[config.mk]
export PLATFORM = ihp-sg13g2
export DESIGN_NAME = proof_addsub_seq
export DESIGN_NICKNAME = d
export VERILOG_FILES = /design/src/rtl/proof_addsub_seq.sv
export SDC_FILE = /design/constraint.sdc
export NUM_CORES = 2
export LEC_CHECK = 0
export BUFFER_PORTS_ARGS = -buffer_cell sg13g2_buf_2
export CORE_ASPECT_RATIO = 0.9
export CORE_UTILIZATION = 44
export CTS_BUF_LIST = sg13g2_buf_8
export CTS_CLUSTER_SIZE = 7
export DETAILED_ROUTE_END_ITERATION = 16
export PLACE_DENSITY = 0.71
export SYNTH_ARGS = -nofsm -noshare
export SYNTH_HDL_FRONTEND = slang
export SYNTH_SLANG_ARGS = --single-unit
[constraint.sdc]
create_clock -name clk_i -period 1.1 [get_ports clk_i]
set_input_delay 0.165 -clock clk_i [delete_from_list [all_inputs] [get_ports clk_i]]
set_output_delay 0.165 -clock clk_i [all_outputs]
set_load 0.1 [all_outputs]
[src/rtl/proof_addsub_seq.sv]
// rtl/proof_addsub_seq.sv - sequencer feeding a modular add/sub engine from a 4x256 register file
// Optional result checker: define PROOF_ADDSUB_CHK_EN to enable it; otherwise chk_err_o is tied to 0.
module proof_addsub_seq #(
    parameter int unsigned TMO_CYC = 15
) (
    input  logic         clk_i,
    input  logic         arst_ni,
    input  logic         cmd_vld_i,
    output logic         cmd_rdy_o,
    input  logic         cmd_mode_i,
    input  logic [1:0]   cmd_sa_i,
    input  logic [1:0]   cmd_sb_i,
    input  logic [1:0]   cmd_dst_i,
    input  logic         wr_en_i,
    input  logic [1:0]   wr_addr_i,
    input  logic [255:0] wr_data_i,
    input  logic [1:0]   rd_addr_i,
    output logic [255:0] rd_data_o,
    input  logic [255:0] modp_i,
    output logic [255:0] eng_modp_o,
    output logic         eng_dstr_o,
    output logic         eng_mode_o,
    output logic [255:0] eng_data_o,
    output logic [255:0] eng_datb_o,
    input  logic         eng_dend_i,
    input  logic [255:0] eng_datc_i,
    output logic         done_o,
    output logic         busy_o,
    output logic         err_o,
    input  logic         err_clr_i,
    output logic         chk_err_o
);

    localparam int CW = (TMO_CYC < 2) ? 1 : $clog2(TMO_CYC);

    typedef enum logic [1:0] {
        S_IDLE  = 2'd0,
        S_ISSUE = 2'd1,
        S_WAIT  = 2'd2,
        S_WB    = 2'd3
    } state_t;

    state_t         state;
    state_t         state_nxt;

    logic [255:0]   regs [4];

    // command FIFO: entries packed as {mode, sa, sb, dst}
    logic [6:0]     fifo_mem [2];
    logic           wptr;
    logic           rptr;
    logic [1:0]     count;
    logic           fifo_full;
    logic           fifo_empty;
    logic           push;
    logic           pop;

    logic           cur_mode;
    logic [1:0]     cur_sa;
    logic [1:0]     cur_sb;
    logic [1:0]     cur_dst;
    logic [255:0]   op_a;
    logic [255:0]   op_b;
    logic [255:0]   res_q;
    logic [CW-1:0]  tmo_cnt;
    logic           tmo_hit;
    logic           err_q;

    assign fifo_full  = (count == 2'd2);
    assign fifo_empty = (count == 2'd0);
    assign pop        = (state == S_IDLE) && !fifo_empty;
    // a full FIFO that pops this cycle frees a slot for the incoming command
    assign cmd_rdy_o  = !fifo_full || pop;
    assign push       = cmd_vld_i && cmd_rdy_o;

    // a response on the timeout cycle itself still counts as a response
    assign tmo_hit    = (state == S_WAIT) && !eng_dend_i && (tmo_cnt == CW'(TMO_CYC - 1));

    assign rd_data_o  = regs[rd_addr_i];
    assign eng_modp_o = modp_i;
    assign err_o      = err_q;

    // FIFO pointers and occupancy
    always_ff @(posedge clk_i or negedge arst_ni) begin
        if (!arst_ni) begin
            wptr  <= 1'b0;
            rptr  <= 1'b0;
            count <= 2'd0;
        end else begin
            if (push) wptr <= ~wptr;
            if (pop)  rptr <= ~rptr;
            count <= count + {1'b0, push} - {1'b0, pop};
        end
    end

    // FIFO storage, no reset needed since occupancy guards reads
    always_ff @(posedge clk_i) begin
        if (push) fifo_mem[wptr] <= {cmd_mode_i, cmd_sa_i, cmd_sb_i, cmd_dst_i};
    end

    // state register
    always_ff @(posedge clk_i or negedge arst_ni) begin
        if (!arst_ni) state <= S_IDLE;
        else          state <= state_nxt;
    end

    // next-state logic
    always_comb begin
        state_nxt = state;
        case (state)
            S_IDLE:  if (!fifo_empty) state_nxt = S_ISSUE;
            S_ISSUE: state_nxt = S_WAIT;
            S_WAIT:  begin
                if (eng_dend_i)   state_nxt = S_WB;
                else if (tmo_hit) state_nxt = S_IDLE;
            end
            S_WB:    state_nxt = S_IDLE;
            default: state_nxt = S_IDLE;
        endcase
    end

    // outputs: operands read live in ISSUE, held from latches through WAIT, zero otherwise
    always_comb begin
        eng_dstr_o = (state == S_ISSUE);
        eng_mode_o = 1'b0;
        eng_data_o = '0;
        eng_datb_o = '0;
        if (state == S_ISSUE) begin
            eng_mode_o = cur_mode;
            eng_data_o = regs[cur_sa];
            eng_datb_o = regs[cur_sb];
        end else if (state == S_WAIT) begin
            eng_mode_o = cur_mode;
            eng_data_o = op_a;
            eng_datb_o = op_b;
        end
        done_o = (state == S_WB) || tmo_hit;
        busy_o = (state != S_IDLE) || !fifo_empty;
    end

    // current command, operand snapshot, result latch and timeout counter
    always_ff @(posedge clk_i or negedge arst_ni) begin
        if (!arst_ni) begin
            cur_mode <= 1'b0;
            cur_sa   <= 2'd0;
            cur_sb   <= 2'd0;
            cur_dst  <= 2'd0;
            op_a     <= '0;
            op_b     <= '0;
            res_q    <= '0;
            tmo_cnt  <= '0;
        end else begin
            if (pop) {cur_mode, cur_sa, cur_sb, cur_dst} <= fifo_mem[rptr];
            if (state == S_ISSUE) begin
                op_a    <= regs[cur_sa];
                op_b    <= regs[cur_sb];
                tmo_cnt <= '0;
            end else if (state == S_WAIT) begin
                tmo_cnt <= tmo_cnt + 1'b1;
            end
            if (state == S_WAIT && eng_dend_i) res_q <= eng_datc_i;
        end
    end

    // register file: writeback beats a host write to the same address
    always_ff @(posedge clk_i or negedge arst_ni) begin
        if (!arst_ni) begin
            for (int i = 0; i < 4; i++) regs[i] <= '0;
        end else begin
            for (int i = 0; i < 4; i++) begin
                if (state == S_WB && cur_dst == 2'(i))
                    regs[i] <= res_q;
                else if (wr_en_i && wr_addr_i == 2'(i))
                    regs[i] <= wr_data_i;
            end
        end
    end

    // sticky timeout flag, set wins over clear
    always_ff @(posedge clk_i or negedge arst_ni) begin
        if (!arst_ni)       err_q <= 1'b0;
        else if (tmo_hit)   err_q <= 1'b1;
        else if (err_clr_i) err_q <= 1'b0;
    end

`ifdef PROOF_ADDSUB_CHK_EN
    logic [256:0] chk_sum;
    logic [256:0] chk_red;
    logic [255:0] chk_exp;
    logic         chk_err_q;

    // reference result from the held operands (operands assumed already reduced mod p)
    always_comb begin
        chk_sum = {1'b0, op_a} + {1'b0, op_b};
        chk_red = chk_sum - {1'b0, modp_i};
        chk_exp = '0;
        if (cur_mode) begin
            if (op_a >= op_b) chk_exp = op_a - op_b;
            else              chk_exp = op_a + modp_i - op_b;
        end else begin
            if (chk_sum >= {1'b0, modp_i}) chk_exp = chk_red[255:0];
            else                           chk_exp = chk_sum[255:0];
        end
    end

    // sticky result-check flag, set wins over clear
    always_ff @(posedge clk_i or negedge arst_ni) begin
        if (!arst_ni)
            chk_err_q <= 1'b0;
        else if (state == S_WAIT && eng_dend_i && eng_datc_i != chk_exp)
            chk_err_q <= 1'b1;
        else if (err_clr_i)
            chk_err_q <= 1'b0;
    end

    assign chk_err_o = chk_err_q;
`else
    assign chk_err_o = 1'b0;
`endif

endmodule

==> flow_metrics.tcl <==
set metrics [dict create \
    leakage_nw 16200 \
    drt-metal2-wl_mm 314 \
    crit_cells 24 \
    tightest_slew_ps 632 \
    die_y_um 704 \
    grt_max_degree 9 \
    avgSynthCellArea_um2 17.6 \
    fill_cells 22000 \
    max_freq_ghz 0.461 \
    taps 0 \
    crit_fanout 8 \
    violations "negative setup slack" \
    placementRows 176 \
    rsz0062_at_grt "yes" \
    endpoint_kind "register" \
    wire_per_inst_um 45.9 \
    powerDensity_nw_per_um2 1680 \
    finalSetupViolations 2628 \
    cpPeakStageDelay_ps 170 \
    path_buf_inv 21 \
    clk_latency_ps 530 \
    yosys_warnings 1 \
    drt-total-wl_mm 712 \
    setup_tns_ps -1165550 \
    fin_crit_ps 2170 \
    r2r-start "state[1]" \
    drt_iter0_drc 10900 \
    vias_per_cell 7.21 \
    final_common_cell "mux2_1" \
    die_width_um 778 \
    maxSlewHeadroom_pct 74.8 \
    wl_metal4_mm 61.0 \
    arrival_ps 2570 \
    hold_violations 0 \
    r2r_cells 24 \
    port_buffers 1302 \
    rr_endpoint "op_a[191]" \
    startpoint_type "register" \
    clkTransAtPathRegs_ps 30 \
    overflow 0 \
    io_pins 1816 \
    ys_seq_area_share_pct 40.9 \
    cts_buffers 336 \
    coreArea_um2 494000 \
    grt_pass1_wl_mm 979 \
    synth_top_flop_cell "dfrbpq_1" \
    ctsHtreeMaxLevel 6 \
    start_util_pct 44.3 \
    dr.pass1.iters 5 \
    final_cell_mix "mux2_1, nand3_1, dfrbpq_1" \
    grt_pass1_vias 109000 \
    area_delta_synth_final_pct 35.7 \
    dieArea_um2 548000 \
    ant_nets 0 \
    worst_slack_ps -1070 \
    finClkSkew_ps 30.2 \
    cp-startpoint "state[1]" \
    gp_congestion 0.597 \
    power_mw 500 \
    timing.final.crit_share_pct 197 \
    routed-wl-metal3_mm 328 \
    post_route_cells_drive_above_1_share_pct 24.2 \
    clock_path_buffers 4 \
    hpwlAfterDp_mm 553 \
    hold_class "input pin to async pin" \
    fanout_violations 0 \
    grt_usage_pct 15.8 \
    cts_tree "done" \
    ir_drop_mv 43.5 \
    via_count 112000 \
    status "finished with violations" \
    clock-root-buffer "buf_8" \
    report.final.slew_viol_count 0 \
    drc 0 \
    crit_chain "nand2b_2, inv_8, buf_16, buf_16, buf_16, buf_16, buf_16, buf_16, nand3_1, buf_1, buf_1, buf_1, buf_2, buf_2, buf_2, buf_1, buf_2, buf_2, buf_1, buf_1, buf_1, buf_1, buf_1, nand3_1" \
    syn_inst 12400 \
    crit_top_cell "buf_1" \
    clkSinkCount 1824 \
    nNetsFinal 16200 \
    slowest_stage "dfrbpq_1" \
    endpoint "op_a[191]" \
    crit_type "register to register" \
    synth-seq-cells 1824 \
    ys_types 35 \
    antenna_found_initial 43 \
    cp_top_family "buffers and inverters" \
    required_ps 1500 \
    synth_area_um2 219000 \
    maxCapViolCount 0 \
    r2r_slack_ps -1070 \
]
worst min-delay path, delay by kind of cell:
| kind | cells | cell delay (ps) |
|---|---|---|
| buf+inv | 3 | 360 |
power breakdown:
part           switching (mW)  total, mW  internal, mW
combinational             147        296           149
sequential               23.0        158           135
clock                    20.0       45.8          25.8
logic make-up after synthesis:
| family | Yosys count | share of synthesized area (%) |
|---|---|---|
| compound gates | 1298 | 6.01 |
| flops | 1824 | 40.9 |
| buf+inv | 3095 | 15.3 |
| mux | 2589 | 23.8 |
| other cells | 2 | 0.00664 |
| simple gates | 3631 | 14.0 |
| xor+xnor | 4 | 0.0265 |
repair_timing:
item | CTS | global route
hold buffers | 523 | 0
resized for setup | 228 | 350
endpoints found under the hold margin | 1301 | 0
setup buffers | 250 | 170
setup endpoints to repair | 2582 | 2627
pin swaps | 162 | 193
how the worst min path moves through the flow:
stage | from | to | slack (ps) | cells after the start
after global routing | arst_ni | res_q[26] | 3 | 3
after floorplan | arst_ni | count[0] | 260 | 0
after CTS | eng_dend_i | err_o | 5 | 6
final | arst_ni | res_q[27] | 140 | 3
after global placement | wptr | wptr | 280 | 1
after detailed placement | op_b[252] | op_b[252] | 310 | 2
registers in the layout, summed over array words and instances, names as in the netlist, 4 cells and up:
name and count:
fifo_mem 14, op_a 256, op_b 256, regs 1024, res_q 256, tmo_cnt 4
synth_stat cells (262+ instances only):
| library cell | n | area, µm² |
|---|---|---|
| a21oi_1 | 264 | 2400 |
| nor2b_1 | 262 | 2380 |
| buf_1 | 1817 | 13200 |
| o21ai_1 | 263 | 2390 |
| mux2_1 | 2333 | 42300 |
| buf_4 | 266 | 3860 |
| dfrbpq_1 | 1824 | 89400 |
| buf_2 | 356 | 3230 |
| nand3_1 | 2051 | 18600 |
| buf_8 | 279 | 6580 |
| nand2_1 | 1286 | 9330 |
| a22oi_1 | 769 | 8340 |
stage by stage:
step / setup slack, ps / hold slack, ps / utilization, % / instance area (µm²) / instances
after global routing: -1290 / 3.12 / 60.1 / 297000 / 15500
after CTS: -1190 / 5.43 / 59.3 / 293000 / 15500
after global placement: -725 / 283 / 54.9 / 271000 / 14300
final: -1070 / 139 / 60.1 / 297000 / 15500
after floorplan: -481 / 262 / - / 221000 / 12500
after detailed placement: -1070 / 309 / 54.9 / 271000 / 14300
area by class of cell:
type                            instances  area (µm²)  share of cell area, %
Clock buffer                          386        9100                   3.07
Tie cell                               15         109                 0.0367
Sequential cell                      1824       89400                   30.1
Clock inverter                          9        61.7                 0.0208
Timing Repair Buffer                 5497      100000                   33.8
Inverter                              264        1460                  0.492
Multi-Input combinational cell       7522       96300                   32.4
Antenna cell                           11        59.9                 0.0202
layer usage:
| metal | global-route usage [%] | part of all wire (%) |
|---|---|---|
| Metal2 | 34.7 | 44 |
| Metal3 | 26.7 | 46 |
| Metal4 | 1.81 | 8.6 |
| Metal5 | 0.566 | 1.3 |
Note: power is estimated with default switching activity, not from simulation.
